File: src/rtl/adc_lane_aligner.sv
// Multi-lane LVDS ADC deserializer that aligns the word boundary on a frame-lane pattern.
// It bit-slips until the frame lane matches, confirms lock, and then emits aligned words with loss-of-lock recovery.
module adc_lane_aligner #(
  parameter int               LANES         = 4,
  parameter int               WIDTH         = 14,
  parameter logic [WIDTH-1:0] FRAME_PATTERN = 14'h3F80,
  parameter int               LOCK_COUNT    = 4,
  parameter int               MISS_LIMIT    = 3
) (
  input  logic                   sys_clk,
  input  logic                   user_reset,
  input  logic [LANES-1:0]       lane_in,
  input  logic                   frame_in,
  input  logic                   relock,
  output logic [LANES*WIDTH-1:0] data_out,
  output logic                   data_valid,
  output logic                   locked,
  output logic                   frame_err,
  output logic [7:0]             slip_count
);

  localparam int               CNT_W    = $clog2(WIDTH);
  localparam logic [CNT_W-1:0] LAST_BIT = CNT_W'(WIDTH - 1);
  localparam logic [3:0]       LOCK_N   = 4'(LOCK_COUNT);
  localparam logic [3:0]       MISS_N   = 4'(MISS_LIMIT);

  typedef enum logic [1:0] {
    S_SEARCH,
    S_CHECK,
    S_LOCKED
  } state_e;

  state_e                       state_q, state_d;
  logic [LANES-1:0][WIDTH-1:0]  sr_q, sr_d;
  logic [WIDTH-1:0]             frame_sr_q, frame_sr_d;
  logic [CNT_W-1:0]             bit_cnt_q, bit_cnt_d;
  logic                         blank_q, blank_d;
  logic [3:0]                   match_cnt_q, match_cnt_d;
  logic [3:0]                   miss_cnt_q, miss_cnt_d;
  logic [LANES*WIDTH-1:0]       data_out_q, data_out_d;
  logic                         data_valid_q, data_valid_d;
  logic                         frame_err_q, frame_err_d;
  logic [7:0]                   slip_count_q, slip_count_d;

  logic boundary;
  logic frame_match;
  logic slip;
  logic capture;
  logic miss;

  // The next shift-register contents are also the candidate words at a boundary.
  always_comb begin
    for (int i = 0; i < LANES; i++) begin
      sr_d[i] = {sr_q[i][WIDTH-2:0], lane_in[i]};
    end
    frame_sr_d = {frame_sr_q[WIDTH-2:0], frame_in};
  end

  // The hold cycle after a slip also sits at LAST_BIT, so blank masks it.
  assign boundary    = (bit_cnt_q == LAST_BIT) && !blank_q;
  assign frame_match = (frame_sr_d == FRAME_PATTERN);

  always_comb begin
    state_d     = state_q;
    match_cnt_d = match_cnt_q;
    miss_cnt_d  = miss_cnt_q;
    slip        = 1'b0;
    capture     = 1'b0;
    miss        = 1'b0;
    if (relock) begin
      state_d     = S_SEARCH;
      match_cnt_d = 4'd0;
      miss_cnt_d  = 4'd0;
    end else if (boundary) begin
      case (state_q)
        S_SEARCH: begin
          if (frame_match) begin
            match_cnt_d = 4'd1;
            if (LOCK_N <= 4'd1) begin
              state_d    = S_LOCKED;
              miss_cnt_d = 4'd0;
            end else begin
              state_d = S_CHECK;
            end
          end else begin
            slip = 1'b1;
          end
        end
        S_CHECK: begin
          if (frame_match) begin
            match_cnt_d = match_cnt_q + 4'd1;
            if (match_cnt_q + 4'd1 >= LOCK_N) begin
              state_d    = S_LOCKED;
              miss_cnt_d = 4'd0;
            end
          end else begin
            state_d     = S_SEARCH;
            match_cnt_d = 4'd0;
            slip        = 1'b1;
          end
        end
        S_LOCKED: begin
          if (frame_match) begin
            capture    = 1'b1;
            miss_cnt_d = 4'd0;
          end else begin
            miss       = 1'b1;
            miss_cnt_d = miss_cnt_q + 4'd1;
            // Loss of lock restarts the search from the current boundary without slipping.
            if (miss_cnt_q + 4'd1 >= MISS_N) begin
              state_d     = S_SEARCH;
              match_cnt_d = 4'd0;
              miss_cnt_d  = 4'd0;
            end
          end
        end
        default: begin
          state_d = S_SEARCH;
        end
      endcase
    end
  end

  always_comb begin
    bit_cnt_d = bit_cnt_q;
    if (!slip) begin
      bit_cnt_d = (bit_cnt_q == LAST_BIT) ? '0 : bit_cnt_q + CNT_W'(1);
    end
    blank_d      = slip;
    slip_count_d = slip ? slip_count_q + 8'd1 : slip_count_q;
    data_out_d   = capture ? sr_d : data_out_q;
    data_valid_d = capture;
    frame_err_d  = miss;
  end

  always_ff @(posedge sys_clk or negedge user_reset) begin
    if (!user_reset) begin
      state_q      <= S_SEARCH;
      sr_q         <= '0;
      frame_sr_q   <= '0;
      bit_cnt_q    <= '0;
      blank_q      <= 1'b0;
      match_cnt_q  <= 4'd0;
      miss_cnt_q   <= 4'd0;
      data_out_q   <= '0;
      data_valid_q <= 1'b0;
      frame_err_q  <= 1'b0;
      slip_count_q <= 8'd0;
    end else begin
      state_q      <= state_d;
      sr_q         <= sr_d;
      frame_sr_q   <= frame_sr_d;
      bit_cnt_q    <= bit_cnt_d;
      blank_q      <= blank_d;
      match_cnt_q  <= match_cnt_d;
      miss_cnt_q   <= miss_cnt_d;
      data_out_q   <= data_out_d;
      data_valid_q <= data_valid_d;
      frame_err_q  <= frame_err_d;
      slip_count_q <= slip_count_d;
    end
  end

  assign data_out   = data_out_q;
  assign data_valid = data_valid_q;
  assign locked     = (state_q == S_LOCKED);
  assign frame_err  = frame_err_q;
  assign slip_count = slip_count_q;

endmodule

File: config.mk
export PLATFORM = asap7
export DESIGN_NAME = adc_lane_aligner
export DESIGN_NICKNAME = d
export VERILOG_FILES = /design/src/rtl/adc_lane_aligner.sv
export SDC_FILE = /design/constraint.sdc
export NUM_CORES = 1
export LEC_CHECK = 0
export BUFFER_PORTS_ARGS = -buffer_cell BUFx2_ASAP7_75t_R
export CAP_MARGIN = 20
export CORE_AREA = 1.5 1.5 12.1 17.6
export CORNER = WC
export CTS_CLUSTER_DIAMETER = 10
export DETAILED_ROUTE_END_ITERATION = 12
export DIE_AREA = 0 0 13.6 19.1
export PLACE_DENSITY = 0.78
export SLEW_MARGIN = 10
export SYNTH_ARGS = -nofsm -noshare
export SYNTH_HDL_FRONTEND = slang
export SYNTH_SLANG_ARGS = --single-unit
File: constraint.sdc
# times in ps, capacitances in fF
create_clock -name sys_clk -period 615 [get_ports sys_clk]
set_clock_uncertainty 5 [all_clocks]
set_input_delay 123 -clock sys_clk [delete_from_list [all_inputs] [get_ports sys_clk]]
set_output_delay 123 -clock sys_clk [all_outputs]
set_load 0.5 [all_outputs]
File: asap7_excerpts/config.mk
# From asap7/config.mk (excerpt)
# The design's config.mk overrides what is set with ?=.
export DONT_USE_CELLS          = *x1p*_ASAP7* *xp*_ASAP7*
export DONT_USE_CELLS          += SDF* ICG*
export MIN_ROUTING_LAYER       ?= M2
export MIN_CLK_ROUTING_LAYER   ?= M4
export MAX_ROUTING_LAYER       ?= M7
File: asap7_excerpts/tech.lef
# From asap7/lef/asap7_tech_1x_201209.lef (excerpt)
LAYER M1
  TYPE ROUTING ;
  DIRECTION VERTICAL ;
  PITCH 0.036 ;
  WIDTH 0.018 ;
END M1
LAYER M2
  TYPE ROUTING ;
  DIRECTION HORIZONTAL ;
  WIDTH 0.018 ;
  PITCH 0.045 0.036 ;
END M2
LAYER M3
  TYPE ROUTING ;
  DIRECTION VERTICAL ;
  PITCH 0.036 ;
  WIDTH 0.018 ;
END M3
LAYER M4
  TYPE ROUTING ;
  DIRECTION HORIZONTAL ;
  PITCH 0.048 ;
  WIDTH 0.024 ;
END M4
LAYER M5
  TYPE ROUTING ;
  DIRECTION VERTICAL ;
  PITCH 0.048 ;
  WIDTH 0.024 ;
END M5
LAYER M6
  TYPE ROUTING ;
  DIRECTION HORIZONTAL ;
  PITCH 0.064 ;
  WIDTH 0.032 ;
END M6
LAYER M7
  TYPE ROUTING ;
  DIRECTION VERTICAL ;
  PITCH 0.064 ;
  WIDTH 0.032 ;
  TYPE ROUTING ;
  DIRECTION VERTICAL ;
END M7
# From asap7/lef/asap7sc7p5t_28_R_1x_220121a.lef (excerpt)
SITE asap7sc7p5t
  CLASS CORE ;
  SIZE 0.054 BY 0.270 ;
END asap7sc7p5t
File: asap7_excerpts/setRC.tcl
# From asap7/setRC.tcl (excerpt)
# Resistance in kohm and capacitance in fF, per um of wire. Final timing uses extracted values instead.
set_layer_rc -layer M2 -resistance 4.62311E-02 -capacitance 1.84542E-01
set_layer_rc -layer M3 -resistance 3.63251E-02 -capacitance 1.53955E-01
set_layer_rc -layer M4 -resistance 2.03083E-02 -capacitance 1.89434E-01
set_layer_rc -layer M5 -resistance 1.93005E-02 -capacitance 1.71593E-01
set_layer_rc -layer M6 -resistance 1.18619E-02 -capacitance 1.76146E-01
set_layer_rc -layer M7 -resistance 1.25311E-02 -capacitance 1.47030E-01
set_wire_rc -signal -resistance 3.23151E-02 -capacitance 1.73323E-01
set_wire_rc -clock -resistance 5.13971E-02 -capacitance 1.44549E-01
File: asap7_excerpts/cells.lib
/* Excerpt of the cell library that the flow read, with its values unchanged. It holds, for a
   selection of cell families, the type with the most instances after synthesis (run 1). Some cells
   of the worst setup path after layout (run 1) are included. Delay tables are given for some arcs
   of that path, cut to the rows and columns near its slews and loads. All files have the units and
   conditions of the first. Everything else is left out. */
/* asap7/lib/NLDM/asap7sc7p5t_AO_RVT_SS_nldm_211120.lib.gz */
library (asap7sc7p5t_AO_RVT_SS_nldm_211120) {
  delay_model : table_lookup;
  capacitive_load_unit (1,ff);
  leakage_power_unit : "1pW";
  time_unit : "1ps";
  voltage_unit : "1V";
  nom_temperature : 100;
  nom_voltage : 0.63;
  operating_conditions (PVT_0P63V_100C) {
    process : 1;
    temperature : 100;
    voltage : 0.63;
  }
  cell (AO21x1_ASAP7_75t_R) {
    area : 0.08748;
    leakage_power () {
      value : 1595.57;
    }
    pin (Y) {
      direction : output;
      function : "(A1 * A2) + (B)";
    }
    pin (A1) {
      direction : input;
      capacitance : 0.514506;
    }
    pin (A2) {
      direction : input;
      capacitance : 0.528252;
    }
    pin (B) {
      direction : input;
      capacitance : 0.529141;
    }
  }
}
/* asap7/lib/NLDM/asap7sc7p5t_INVBUF_RVT_SS_nldm_220122.lib.gz */
library (asap7sc7p5t_INVBUF_RVT_SS_nldm_211120) {
  lu_table_template (delay_template_7x7_x1) {
    variable_1 : input_net_transition;
    variable_2 : total_output_net_capacitance;
  }
  cell (BUFx6f_ASAP7_75t_R) {
    area : 0.1458;
    pin (Y) {
      direction : output;
      function : "A";
      timing () {
        related_pin : "A";
        timing_sense : positive_unate;
        timing_type : combinational;
        cell_rise (delay_template_7x7_x1) {
          index_1 ("80, 160, 320");
          index_2 ("11.52, 23.04");
          values ( \
            "52.7456, 65.4894", \
            "66.3618, 79.146", \
            "84.9622, 97.9026" \
          );
        }
      }
    }
    pin (A) {
      direction : input;
      capacitance : 1.11924;
    }
  }
  cell (INVx1_ASAP7_75t_R) {
    area : 0.04374;
    leakage_power () {
      value : 707.158;
    }
    pin (Y) {
      direction : output;
      function : "!A";
      timing () {
        related_pin : "A";
        timing_sense : negative_unate;
        timing_type : combinational;
        cell_rise (delay_template_7x7_x1) {
          index_1 ("20, 40, 80");
          index_2 ("2.88, 5.76");
          values ( \
            "29.3156, 47.7034", \
            "36.9058, 55.3468", \
            "49.924, 70.5385" \
          );
        }
      }
    }
    pin (A) {
      direction : input;
      capacitance : 0.578766;
    }
  }
}
/* asap7/lib/NLDM/asap7sc7p5t_OA_RVT_SS_nldm_211120.lib.gz */
library (asap7sc7p5t_OA_RVT_SS_nldm_211120) {
  lu_table_template (delay_template_7x7_x1) {
    variable_1 : input_net_transition;
    variable_2 : total_output_net_capacitance;
  }
  cell (OA21x2_ASAP7_75t_R) {
    area : 0.10206;
    leakage_power () {
      value : 2495.68;
    }
    pin (Y) {
      direction : output;
      function : "(A1 * B) + (A2 * B)";
      timing () {
        related_pin : "A2";
        timing_sense : positive_unate;
        timing_type : combinational;
        cell_rise (delay_template_7x7_x1) {
          index_1 ("40, 80, 160");
          index_2 ("1.44, 2.88, 5.76");
          values ( \
            "40.7443, 46.4653, 56.5357", \
            "50.5105, 56.3339, 66.6191", \
            "64.0367, 69.9439, 80.5234" \
          );
        }
      }
    }
    pin (A1) {
      direction : input;
      capacitance : 0.513005;
    }
    pin (A2) {
      direction : input;
      capacitance : 0.542924;
    }
    pin (B) {
      direction : input;
      capacitance : 0.531608;
    }
  }
}
/* asap7/lib/NLDM/asap7sc7p5t_SEQ_RVT_SS_nldm_220123.lib */
library (asap7sc7p5t_SEQ_RVT_SS_nldm_220123) {
  lu_table_template (delay_template_7x7) {
    variable_1 : input_net_transition;
    variable_2 : total_output_net_capacitance;
  }
  cell (DFFASRHQNx1_ASAP7_75t_R) {
    area : 0.37908;
    leakage_power () {
      value : 4004.39;
    }
    pin (QN) {
      direction : output;
      function : "IQN";
      timing () {
        related_pin : "CLK";
        timing_sense : non_unate;
        timing_type : rising_edge;
        cell_fall (delay_template_7x7) {
          index_1 ("20, 40");
          index_2 ("1.44, 2.88, 5.76");
          values ( \
            "95.2297, 109.433, 129.978", \
            "102.134, 116.347, 136.878" \
          );
        }
      }
    }
    pin (CLK) {
      direction : input;
      capacitance : 0.433982;
    }
    pin (D) {
      direction : input;
      capacitance : 0.527811;
    }
    pin (RESETN) {
      direction : input;
      capacitance : 0.704025;
    }
    pin (SETN) {
      direction : input;
      capacitance : 1.02641;
    }
    ff (IQN,IQNN) {
      clear : "!SETN";
      clocked_on : "CLK";
      next_state : "!D";
      preset : "!RESETN";
    }
  }
}
/* asap7/lib/NLDM/asap7sc7p5t_SIMPLE_RVT_SS_nldm_211120.lib.gz */
library (asap7sc7p5t_SIMPLE_RVT_SS_nldm_211120) {
  lu_table_template (delay_template_7x7_x1) {
    variable_1 : input_net_transition;
    variable_2 : total_output_net_capacitance;
  }
  cell (AND3x1_ASAP7_75t_R) {
    area : 0.08748;
    pin (Y) {
      direction : output;
      function : "(A * B * C)";
      timing () {
        related_pin : "A";
        timing_sense : positive_unate;
        timing_type : combinational;
        cell_rise (delay_template_7x7_x1) {
          index_1 ("20, 40, 80");
          index_2 ("2.88, 5.76");
          values ( \
            "52.4902, 71.4648", \
            "58.3239, 77.2968", \
            "67.7861, 86.8712" \
          );
        }
      }
    }
    pin (A) {
      direction : input;
      capacitance : 0.548668;
    }
    pin (B) {
      direction : input;
      capacitance : 0.511133;
    }
    pin (C) {
      direction : input;
      capacitance : 0.510343;
    }
  }
  cell (NAND2x1_ASAP7_75t_R) {
    area : 0.08748;
    leakage_power () {
      value : 1019.9;
    }
    pin (Y) {
      direction : output;
      function : "(!A) + (!B)";
    }
    pin (A) {
      direction : input;
      capacitance : 0.924899;
    }
    pin (B) {
      direction : input;
      capacitance : 0.924444;
    }
  }
}
Word-level counts from Yosys, hierarchy flattened
Cells that the tools add are included.
- flip-flop bits (word level): 146
- output and inout port bits: 67
- $add $sub $neg: 4
- magnitude comparators: 2
- equality and inequality tests: 10
- mux-type cells: 34
- reductions and logical operators: 10
- operator list (cell ; number):
    $mux W4 ; 13
    $eq A14 B14 Y1 const B ; 1
    $mux W2 ; 7
    $add A4 B1 Y4 const B ; 3
    $ne A3 B3 Y1 const B ; 4
    $pmux W4 S3 ; 1
    $mux W1 ; 11
    $reduce_and A5 Y1 ; 2
    $add A8 B1 Y8 const B ; 1
    $pmux W4 S2 ; 1
    $pmux W2 S3 ; 1
    $eq A4 B4 Y1 const B ; 1
    $ge A4 B2 Y1 const B ; 1
    $ge A4 B3 Y1 const B ; 1
    $ne A4 B4 Y1 const B ; 1
    $reduce_and A4 Y1 ; 1
    $reduce_bool A4 Y1 ; 1
    $ne A3 B2 Y1 const B ; 1
    $reduce_bool A3 Y1 ; 1
    $eq A2 B1 Y1 const B ; 1
    $eq A2 B2 Y1 const B ; 1
    $logic_not A2 Y1 ; 1
    $reduce_bool A2 Y1 ; 1
    $reduce_or A2 Y1 ; 1
    2 further kinds ; 2

Logic depth before layout (Yosys ltp)
Gate-level depths: netlist (run 1).
- depth in word-level cells: 7
- depth in mapped cells: 8

Worst setup path before layout (run 1)
Ideal clock, no wire load.
- path kind: in2reg
- from: in relock
- to: reg match_cnt_q[0]
- setup time: 38.4 ps
- arrival: 417.9 ps
- data required time: 571.6 ps
- slack: 153.7 ps
- stages: 7
- path buffers: 1
- path through: BUFx3 > INVx1 > AND3x1 > OA31x2 > AOI221x1 > OA211x2 > AOI21x1
- cells in the longest elaborated chain, start to end: 2
- elaborated cells between the ends (all ways): 7
- RTL lines (item ; line ; text):
    from (decl) ; 14 ; input logic relock,
    $ne A3 B3 Y1 (no line), or another cell as far along ; n/a ;
    $reduce_and A5 Y1 (no line) ; n/a ;
    to (signal assigned) ; 155 ; match_cnt_q <= match_cnt_d;
    to (decl) ; 38 ; logic [3:0] match_cnt_q, match_cnt_d;
Several ways; a longest one is shown, not always the timed one.
A chain may end at the register's enable or synchronous reset.

Final worst setup path (run 1)
- from: reg state_q[1]
- to: reg data_out_q[45], in the netlist data_out[45]
- cells in the longest elaborated chain, start to end: 4
- RTL lines (item ; line ; text):
    from (decl) ; 33 ; state_e state_q, state_d;
    from (signal assigned) ; 150 ; state_q <= state_d;
    $eq A2 B2 Y1 ; 75 ; case (state_q)
    $mux W1 ; 75 ;
    $mux W1 ; 74 ; end else if (boundary) begin
    $mux W1 ; 70 ; if (relock) begin
    to (signal assigned) ; 157 ; data_out_q <= data_out_d;
    to (decl) ; 40 ; logic [LANES*WIDTH-1:0] data_out_q, data_out_d;
Every way passes these cells.

Cells and area after synthesis (run 1), for the excerpt's cell types
- cells by type (cell ; number ; total area (sq um)):
    DFFASRHQNx1 ; 144 ; 54.588
    INVx1 ; 137 ; 5.992
    NAND2x1 ; 55 ; 4.811
    OA21x2 ; 54 ; 5.511
    AO21x1 ; 13 ; 1.137
    AND3x1 ; 8 ; 0.700
    BUFx6f ; 3 ; 0.437
    other types (29) ; 80 ; 9.010
    all cells ; 494 ; 82.187

Worst setup path after layout (run 1), arc by arc
With extracted wires. A load is pins plus wire; the timer also models wire resistance, so a delay can differ from the table's value at that load.
- path kind: reg2reg
- launch clock arrival: 122.6 ps
- arcs (cell ; pins ; transitions ; input wire delay (ps) ; input transition (ps) ; fanout ; output load (fF) ; arc delay (ps) ; output arrival (ps)):
    DFFASRHQNx1 ; CLK->QN ; rise->fall ; 0.0 ; 22.9 ; 5 ; 3.71 ; 116.1 ; 238.7
    INVx1 ; A->Y ; fall->rise ; 0.4 ; 69.7 ; 5 ; 3.37 ; 49.9 ; 289.0
    AND3x1 ; A->Y ; rise->rise ; 0.3 ; 64.1 ; 4 ; 5.03 ; 78.1 ; 367.3
    NAND3x2 ; A->Y ; rise->fall ; 0.4 ; 82.9 ; 5 ; 5.26 ; 37.9 ; 405.6
    INVx5 ; A->Y ; fall->rise ; 0.6 ; 48.4 ; 40 ; 34.41 ; 60.1 ; 466.3
    BUFx6f ; A->Y ; rise->rise ; 2.4 ; 115.6 ; 27 ; 22.66 ; 67.7 ; 536.4
    OA21x2 ; A2->Y ; rise->rise ; 8.4 ; 71.0 ; 1 ; 0.56 ; 44.8 ; 589.5
- arrival: 589.6 ps
- data required time: 697.5 ps
- slack: 107.9 ps

==> run_results.csv, run 1 <==
group,metric,value,unit
floorplanning,io_pins,75,
routing,wl_m4,102,um
routing,wl_per_cell,1.55,um
worst_setup_path,endpoint_kind,"flop",
sta,hold_violations,0,
sta,holdWs,23.1,ps
layout,drive_gt1_share,27.8,%
synthesis,synth_compound_area_share,10.3,%
routing,detail_route.wirelength,1330,um
power_and_ir_drop,p_leak,1000,nW
routing,vias_per_cell,5.63,
synthesis,synth_seq_cells,144,
power_and_ir_drop,pwr_density_cell,4180,nW/um^2
global_route,overflow,0,
layout,area_growth,25.0,%
routing,first_pass_iters,4,
sta,min_period,507,ps
power_and_ir_drop,netSwitchingFraction,28.8,%
synthesis,yosys.area_share.simple,12.0,%
synthesis,post-synth-top-count-cell,"DFFASRHQNx1",
sta,tightest_slew,129,ps
sta,rsz0062_at_grt,"false",
synthesis,ys_seq_area_share,66.4,%
clock_tree,root_buffer,"BUFx4",
placed_design,port_buffers,74,
floorplanning,dieWidth,13.6,um
synthesis,yosys.area.top_type,"DFFASRHQNx1",
run,maxCapViolCount,0,
sta,slew_headroom,59.8,%
global_route,m3_usage,14.0,%
sta,final.setup.tns,0,ps
routing,drc,0,
sta,period_share,82.4,%
power_and_ir_drop,p_seq_share,42.1,%
worst_setup_path,slowest_stage,"DFFASRHQNx1",
synthesis,synthAdderAreaFrac,0,%
clock_tree,worstSkewPairLatency,123,ps
synthesis,synth_top_flop_cell,"DFFASRHQNx1",
routing,drt_iter0_markers,104,
routing,routed-wl-m3,729,um
synthesis,syn_area_per_cell,0.166,sq um
worst_setup_path,critPathBufInv,3,
clock_tree,clk_pin_slew,23,ps
layout,multiInputGateArea,19.8,sq um
worst_setup_path,r2r_start,"state_q[1]$_DFFE_PN0P_",
sta,drv_slew,0,
synthesis,synth_comb_area_leader,"simple AND/OR/NAND/NOR gates",
hold_path,hold_class,"in2async",
worst_setup_path,critical_path_class,"reg2reg",
power_and_ir_drop,p_sw,0.123,mW
synthesis,synthTopCellsByArea,"DFFASRHQNx1 66%, INVx1 7.3%, OA21x2 6.7%, NAND2x1 5.9%, AO21x1 1.4%",
global_route,use_m2,13.6,%
worst_setup_path,critPathMaxFanout,40,
global_route,grt_first_pass_wirelength,2200,um
clock_tree,cts.sinks,144,
status,outcome,"finished clean",
clock_tree,numCtsBuffers,17,
synthesis,synth_area,82.2,sq um
floorplanning,rows,59,
power_and_ir_drop,cellInternalPower,0.305,mW
power_and_ir_drop,comb_power_share,10.8,%
floorplanning,core_area,169,sq um
clock_tree,cts_tree,"built",
worst_setup_path,worstPathRequired,698,ps
placed_design,gp_congestion,0.529,
power_and_ir_drop,p_clk_share,47.2,%
power_and_ir_drop,ir_drop,1980,uV
floorplanning,fp.dieH,19.1,um
sta,fmax,1.97,GHz
placed_design,hpwl,975,um
global_route,grtUsageTotal,6.51,%
synthesis,synth.distinct_cells,36,
global_route,busiest_layer,"M3",
clock_tree,cts_max_level,4,
global_route,grt.m4_usage,2.38,%
worst_setup_path,crit_start,"state_q[1]$_DFFE_PN0P_",
worst_setup_path,cp_cell_sequence,"INVx1, AND3x1, NAND3x2, INVx5, BUFx6f, OA21x2",
floorplanning,start_util,48.7,%
global_route,grt_pass1_vias,4646,
worst_setup_path,max_stage_delay,116,ps
layout,fillers,854,
synthesis,syn_inst,494,
synthesis,async_flop_share,100,%
worst_setup_path,critPathArrivalTime,590,ps
global_route,grt_max_degree,100,
worst_setup_path,start_kind,"flop",
floorplanning,dieArea,260,sq um
routing,drt-m2-wl,464,um
layout,regArea,54.6,sq um
routing,num_vias,4838,
routing,drtAntennaViolNets,0,
layout,antenna_cells,0,
synthesis,yosysTopAreaCellShare,66.4,%
layout,nets,736,
sta,setup_viol,0,
synthesis,synth_xor_area_share,1.83,%
clock_tree,clock_tree.buffer_depth,2,
worst_setup_path,cp_top_family,"buffers and inverters",
synthesis,synth_commonest_cells,"144 x DFFASRHQNx1, 137 x INVx1, 55 x NAND2x1",
synthesis,yosysWarnings,1,
## logic make-up after synthesis
kind of cell           after synthesis
buffers and inverters              158
XOR/XNOR                             9
AO/OA/AOI/OAI                       79
other                                1
flip-flops                         144
AND/OR/NAND/NOR                    103
## layout by cell type, fill, tap and decap left out, types with 2 or more instances in the layout
cell type / netlist / final
INVx4: 0 / 2
INVx6: 0 / 3
INVx2: 6 / 6
BUFx2: 6 / 80
INVx1: 137 / 137
INVx3: 1 / 4
OA21x2: 54 / 54
BUFx10: 0 / 18
AND2x2: 7 / 7
TIEHIx1: 1 / 144
NAND2x1: 55 / 55
AND5x1: 3 / 3
OR5x1: 2 / 2
BUFx8: 0 / 2
NOR2x1: 3 / 3
XNOR2x2: 4 / 4
XNOR2x1: 4 / 4
OR2x2: 3 / 3
BUFx6f: 3 / 4
OR4x1: 7 / 7
AND4x1: 4 / 4
OAI21x1: 2 / 2
AND3x1: 8 / 8
OA211x2: 2 / 2
AO21x1: 13 / 13
INVx5: 0 / 2
AO21x2: 2 / 2
DFFASRHQNx1: 144 / 144
OR3x1: 7 / 7
## metrics by stage
stage	instance area [sq um]	worst slack [ps]	instances	power [mW]	util, %
after floorplan	88.4	154	637	0.214	-
after global placement	96.7	94.7	820	0.226	57.4
after detailed placement	96.7	81.2	820	0.228	57.4
after CTS	102	114	857	0.431	60.6
after global routing	103	87.4	859	0.443	60.9
final	103	108	859	0.429	60.9
## routing by layer
layer | share of wire (%) | vias up
M7 | 0 | -
M6 | 0 | 0
M5 | 2.4 | 0
M4 | 7.7 | 48
M3 | 55 | 234
M2 | 35 | 2758
M1 | - | 1798
## sequential cells by signal, summed over array words and instances, names as in the netlist, 2 cells and up
signal / count
data_out: 56
match_cnt_q: 4
bit_cnt_q: 4
miss_cnt_q: 2
slip_count: 8
state_q: 2
frame_sr_q: 13
sr_d: 52
## final cells by class
type	instances	share of cell area, %
tap	118	3.35
timing repair buffer	86	6.80
tie	144	6.13
sequential	144	53.2
inverter	144	6.27
clock buffer	22	4.09
clock inverter	10	0.894
multi-input combinational	191	19.3
## power by group through the flow
| stage | clock [mW] | combinational [mW] | sequential, mW |
|---|---|---|---|
| floorplan | 0 | 0.0325 | 0.181 |
| global placement | 0 | 0.0434 | 0.183 |
| detailed placement | 0 | 0.0447 | 0.184 |
| CTS | 0.206 | 0.0453 | 0.180 |
| global route | 0.212 | 0.0490 | 0.182 |
| finish | 0.202 | 0.0461 | 0.180 |
## final timing paths
path,to,slack [ps],cells past startpoint
worst max-delay path,data_out[45]$_DFFE_PN0P_,108,6
worst min-delay path,frame_sr_q[10]$_DFF_PN0_,23,2
worst max register to register,data_out[45]$_DFFE_PN0P_,108,6
worst min register to register,frame_sr_q[8]$_DFF_PN0_,66,1
max in group asynchronous,sr_d[5]$_DFF_PN0_,366,4
min in group sys_clk,frame_sr_q[0]$_DFF_PN0_,23,2
## repair_timing
action | 4_1_cts | 5_1_grt
setup endpoints to repair | 0 | 0
setup buffers | 0 | 0
hold buffers | 5 | 1
endpoints found under the hold margin | 5 | 14
resized for setup | 0 | 0
(Power assumes the default switching activity.)
==> run 2: changes to the inputs <==
- ABC_AREA: not set -> 1
- CORE_AREA: 1.5 1.5 12.1 17.6 -> 1.5 1.5 12.5 18.1
- DIE_AREA: 0 0 13.6 19.1 -> 0 0 14 19.6
- PLACE_DENSITY: 0.78 -> 0.77
- clock period: 615 -> 480 ps (I/O delays scaled with it)
==> run 2 against run 1 <==
Synthesized area rose by 7.0%. Combinational power rose to 2.7 times the previous value. Clock-buffer cell count fell by 4. Cell area rose by 6.6%. Core utilization fell by 0.29 points. Die area rose by 5.6%. Sequential cell count did not move. Setup slack got worse by 85 ps. Sequential power rose by 36%. First-iteration DRC count rose by 30%. Highest routed layer unchanged.
==> run_results.csv, run 2 <==
group,metric,value,unit
status,outcome,"finished clean",
synthesis,yosysWarnings,1,
global_route,grtUsageTotal,6.56,%
clock_tree,numCtsBuffers,17,
sta,final.setup.tns,0,ps
clock_tree,worstSkewPairLatency,125,ps
sta,fmax,2.19,GHz
worst_setup_path,worst_r2r_path_depth,8,
routing,drc,0,
worst_setup_path,cp_cell_sequence,"INVx3, NOR2x1, NAND2x1, NOR2x1, AND2x2, NAND2x2, BUFx6f, AO21x2",
routing,drtAntennaViolNets,0,
clock_tree,clock_tree.buffer_depth,2,
run,maxCapViolCount,0,
worst_setup_path,slowest_stage,"DFFASRHQNx1",
power_and_ir_drop,p_leak,1070,nW
routing,vias_per_cell,5.44,
global_route,grt_max_degree,60,
floorplanning,rows,61,
worst_setup_path,worstPathRequired,566,ps
sta,min_period,457,ps
hold_path,hold_class,"in2async",
layout,instances_no_fill,946,
routing,drt_iter0_markers,135,
worst_setup_path,max_stage_delay,118,ps
floorplanning,core_area,181,sq um
sta,setup_viol,0,
worst_setup_path,critPathMaxFanout,43,
worst_setup_path,endpoint_kind,"flop",
synthesis,yosys.area.top_type,"DFFASRHQNx1",
worst_setup_path,critical_path_class,"reg2reg",
routing,num_vias,5145,
floorplanning,dieArea,274,sq um
floorplanning,io_pins,75,
power_and_ir_drop,ir_drop,3080,uV
worst_setup_path,cp_common_cell,"NOR2x1",
layout,nets,819,
clock_tree,cts_max_level,4,
sta,hold_violations,0,
synthesis,syn_area_per_cell,0.157,sq um
worst_setup_path,cp_top_family,"simple AND/OR/NAND/NOR gates",
sta,tightest_slew,193,ps
layout,largest_reg_flops,56,
clock_tree,cts.repair.resized,0,
synthesis,synth.distinct_cells,29,
global_route,overflow,0,
placed_design,port_buffers,74,
sta,rsz0062_at_grt,"false",
layout,layout_commonest_cell,"INVx1",
clock_tree,clk_pin_slew,25,ps
floorplanning,fp.dieH,19.6,um
worst_setup_path,critPathBufInv,2,
synthesis,synth_seq_cells,144,
sta,drv_slew,0,
clock_tree,root_buffer,"BUFx4",
synthesis,synth_area,87.9,sq um
layout,final_cell_mix,"146 x INVx1, 144 x DFFASRHQNx1, 144 x TIEHIx1",
floorplanning,dieWidth,14,um
synthesis,synth_commonest_cells,"146 x INVx1, 144 x DFFASRHQNx1, 85 x NOR2x1",
worst_setup_path,critPathArrivalTime,543,ps
layout,fin_area,109,sq um
clock_tree,cts.sinks,144,
floorplanning,start_util,48.7,%
clock_tree,cts_tree,"built",
sta,slew_headroom,39.7,%
synthesis,syn_inst,559,
synthesis,async_flop_share,100,%
worst_setup_path,cp.depth,8,
synthesis,yosysTopAreaCellShare,62.1,%
synthesis,post-synth-top-count-cell,"INVx1",
global_route,grt_first_pass_wirelength,2350,um
global_route,grt_pass1_vias,4969,
layout,drive_gt1_share,24.6,%
routing,wl_per_cell,1.49,um
synthesis,synth_top_flop_cell,"DFFASRHQNx1",
layout,area_growth,24.5,%
routing,first_pass_iters,3,
worst_setup_path,start_kind,"flop",
synthesis,ys_seq_area_share,62.1,%
sta,period_share,95.3,%
placed_design,place_area,103,sq um
layout,antenna_cells,0,
placed_design,gp_congestion,0.518,
placed_design,hpwl,1050,um
placed_design,dpl.cell_count,900,
synthesis,synthTopCellsByArea,"DFFASRHQNx1 62%, NOR2x1 8.5%, INVx1 7.3%, AO21x2 4.5%, OAI21x1 2.8%",
power_and_ir_drop,pwr_density_cell,5720,nW/um^2
routing,detail_route.wirelength,1410,um
-- run 2: cell count changes after synthesis, sizes merged, moves of 5 or more --
cell / previous run / this run
OA21: 54 / 2
NAND3: 1 / 7
OR3: 8 / 2
XNOR2: 8 / 0
AO21: 15 / 57
AOI21: 1 / 11
INV: 144 / 151
NAND2: 55 / 26
OAI21: 2 / 21
AND3: 9 / 14
XOR2: 1 / 7
NOR2: 3 / 86
OR4: 7 / 1
-- run 2: per-layer routing --
layer / wire, um / global-route usage, %
M2: 498 / 13.8
M3: 778 / 14.2
M4: 91 / 2.06
M5: 43 / 2.02
M6: 0 / 0
M7: 0 / 0
-- run 2: final cells by class --
type | count | area (sq um)
Clock buffer | 18 | 3.54
Clock inverter | 14 | 2.13
Fill cell | 970 | 71.1
Inverter | 151 | 6.72
Multi-Input combinational cell | 250 | 24.7
Sequential cell | 144 | 54.6
Tap cell | 122 | 3.56
Tie cell | 144 | 6.30
Timing Repair Buffer | 103 | 7.93
-- run 2: timing repair --
action                                  in CTS  in global routing
endpoints found under the hold margin       62                 10
setup buffers                                0                  2
hold buffers                                10                  2
endpoints found under the setup margin       0                  4
-- run 2: kinds of logic (layout without fill, tap and decap cells) --
family          count (synthesis)  after routing  share of synthesized area [%]
simple gates                  151            151                           15.9
compound gates                 92             92                           10.9
buf+inv                       164            286                           9.77
other cells                     1            144                         0.0498
xor+xnor                        7              7                           1.28
flops                         144            144                           62.1
-- run 2: through the flow --
stage	power [mW]	worst slack, ps	util [%]	hold WS [ps]
after CTS	0.631	18.4	60.5	1.84
final	0.626	22.6	60.6	15.0
after detailed placement	0.372	26.7	56.9	73.8
after global placement	0.370	34.2	56.9	73.6
after global routing	0.649	6.21	60.6	17.4
after floorplan	0.341	30.3	-	62.8
-- run 2: report_power, final --
group          total (mW)  internal, mW  leakage (nW)  switching, mW
Clock               0.258         0.136          99.0          0.122
Sequential          0.244         0.226           313         0.0182
Combinational       0.124        0.0506           660         0.0725
Total               0.626         0.412          1070          0.213
-- run 2: path summary, 6_finish.rpt --
kind / start / endpoint / slack (ps)
max in group asynchronous: user_reset / data_out[38]$_DFFE_PN0P_ / 300
setup / recovery: frame_sr_q[2]$_DFF_PN0_ / data_out[38]$_DFFE_PN0P_ / 23
hold reg to reg: sr_d[40]$_DFF_PN0_ / sr_d[41]$_DFF_PN0_ / 67
min in group sys_clk: lane_in[1] / sr_d[15]$_DFF_PN0_ / 23
setup reg to reg: frame_sr_q[2]$_DFF_PN0_ / data_out[38]$_DFFE_PN0P_ / 23
hold / removal: user_reset / data_out[9]$_DFFE_PN0P_ / 15
-- run 2: worst min-delay path, stage by stage --
cell,delay [ps]
BUFx2,19
BUFx2,24
BUFx6f,52
==> run 3: changes to the inputs <==
- clock period: 480 -> 510 ps (I/O delays scaled with it)
==> run 3 against run 2 <==
Core utilization is 0.73 points lower. Combinational power is 9% lower. Non-clock buffer count is 7 lower. Via count is 1.4% lower. Sequential power is 5% lower. First-iteration DRC count is 10% higher. Clock-buffer cell count is 2 higher. Global-route usage is 0.25 points lower. Register-to-register slack better by 10 ps. Wire length is 4.9% lower.
==> run_results.csv, run 3 (synthesized netlist as in run 2, its figures left out) <==
group,metric,value,unit
run,maxCapViolCount,0,
sta,fmax,2.10,GHz
floorplanning,start_util,48.7,%
sta,min_period,477,ps
sta,hold_violations,0,
routing,num_vias,5075,
global_route,overflow,0,
power_and_ir_drop,p_leak,1060,nW
routing,vias_per_cell,5.41,
status,outcome,"finished clean",
sta,setup_viol,0,
routing,drt-m2-wl,487,um
global_route,grt_max_degree,81,
power_and_ir_drop,ir_drop,3150,uV
routing,drt_iter0_markers,149,
floorplanning,dieArea,274,sq um
sta,slew_headroom,35.9,%
clock_tree,worstSkewPairLatency,123,ps
hold_path,hold_class,"in2reg",
layout,largest_reg_flops,56,
sta,drv_slew,0,
clock_tree,ctsHoldBuffers,7,
layout,area_growth,23.0,%
routing,first_pass_iters,4,
worst_setup_path,reg2reg_slack,33,ps
routing,drc,0,
worst_setup_path,critical_path_class,"reg2reg",
sta,period_share,93.5,%
clock_tree,clock_tree.buffer_depth,2,
worst_setup_path,critPathArrivalTime,561,ps
routing,detail_route.wirelength,1340,um
sta,rsz0062_at_grt,"false",
global_route,grt_first_pass_wirelength,2260,um
layout,drive_gt1_share,23.9,%
floorplanning,core_area,181,sq um
hold_path,hold_depth,2,
placed_design,hpwl,1000,um
worst_setup_path,endpoint_kind,"flop",
floorplanning,io_pins,75,
worst_setup_path,critPathMaxFanout,42,
sta,tightest_slew,205,ps
routing,wl_m4,87,um
clock_tree,cts.repair.resized,0,
routing,routed-wl-m3,727,um
clock_tree,cts_max_level,4,
layout,antenna_cells,0,
sta,fin_ws,33.0,ps
placed_design,dp_slack,45.2,ps
placed_design,port_buffers,74,
power_and_ir_drop,pwr_density_cell,5410,nW/um^2
layout,nets,812,
clock_tree,numCtsBuffers,17,
worst_setup_path,worstPathRequired,594,ps
placed_design,gp_congestion,0.512,
worst_setup_path,start_kind,"flop",
clock_tree,clk_pin_slew,23,ps
clock_tree,cts_tree,"built",
global_route,grtUsageTotal,6.31,%
routing,drtAntennaViolNets,0,
sta,final.setup.tns,0,ps
routing,wl_per_cell,1.43,um
floorplanning,fp.dieH,19.6,um
clock_tree,cts_setup_buffers,0,
floorplanning,dieWidth,14,um
worst_setup_path,worst_r2r_path_depth,8,
routing,dr.max_layer_used,"M5",
clock_tree,root_buffer,"BUFx4",
layout,layout_commonest_cell,"INVx1",
clock_tree,cts.sinks,144,
global_route,grt_pass1_vias,4819,
layout,final_cell_mix,"146 x INVx1, 144 x DFFASRHQNx1, 144 x TIEHIx1",
floorplanning,rows,61,
-- run 3: cell count changes in the layout (fill, tap and decap cells not counted), moves of 2 or more --
| cell | before | now |
|---|---|---|
| BUFx2 | 96 | 88 |
| INVx3 | 1 | 6 |
| BUFx10 | 16 | 19 |
| BUFx5 | 1 | 4 |
| BUFx6f | 5 | 2 |
| CKINVDCx5p33 | 3 | 0 |
| INVx6 | 4 | 2 |
-- run 3: worst paths after layout --
kind	start	to
hold reg to reg	sr_d[44]$_DFF_PN0_	sr_d[45]$_DFF_PN0_
max in group asynchronous	user_reset	match_cnt_q[1]$_DFFE_PN0P_
setup / recovery	frame_sr_q[5]$_DFF_PN0_	data_out[13]$_DFFE_PN0P_
setup reg to reg	frame_sr_q[5]$_DFF_PN0_	data_out[13]$_DFFE_PN0P_
min in group asynchronous	user_reset	frame_sr_q[0]$_DFF_PN0_
hold / removal	lane_in[2]	sr_d[29]$_DFF_PN0_
-- run 3: area by class of cell --
type / instances / area, sq um
clock buffers: 20 / 3.98
clock inverters: 11 / 0.962
fillers: 978 / 72.4
inverters: 151 / 6.72
multi-input cells: 250 / 24.7
flip-flops and latches: 144 / 54.6
well taps: 122 / 3.56
tie cells: 144 / 6.30
repair buffers: 96 / 7.35
-- run 3: per-stage QoR --
step | power [mW] | hold WS (ps) | instances | util (%) | instance area, sq um
5_1_grt | 0.606 | 0.820 | 938 | 59.9 | 108
2_1_floorplan | 0.321 | 68.8 | 702 | - | 94.2
6_report | 0.585 | 9.02 | 938 | 59.9 | 108
4_1_cts | 0.589 | 3.42 | 936 | 59.8 | 108
3_3_place_gp | 0.347 | 73.6 | 898 | 56.8 | 103
3_5_place_dp | 0.349 | 74.0 | 898 | 56.8 | 103
-- run 3: metal layers --
metal | up-vias | global-route usage [%]
M2 | 2829 | 13.4
M5 | 0 | 1.93
M7 | - | 0
M1 | 1991 | -
M3 | 194 | 13.4
M6 | 0 | 0
M4 | 61 | 2.03
-- run 3: where the power goes --
group / switching (mW) / leakage [nW] / total (mW) / internal [mW]
combinational: 0.0663 / 649 / 0.113 / 0.0466
sequential: 0.0184 / 313 / 0.231 / 0.213
clock: 0.104 / 97.8 / 0.240 / 0.136
-- run 3: critical path: stages (launching register included) --
cell         delay (ps)
DFFASRHQNx1         119
INVx4                24
NOR2x1               20
NAND2x1              22
NOR2x1               23
AND2x2               54
NAND2x2              30
BUFx5                75
AO21x2               54
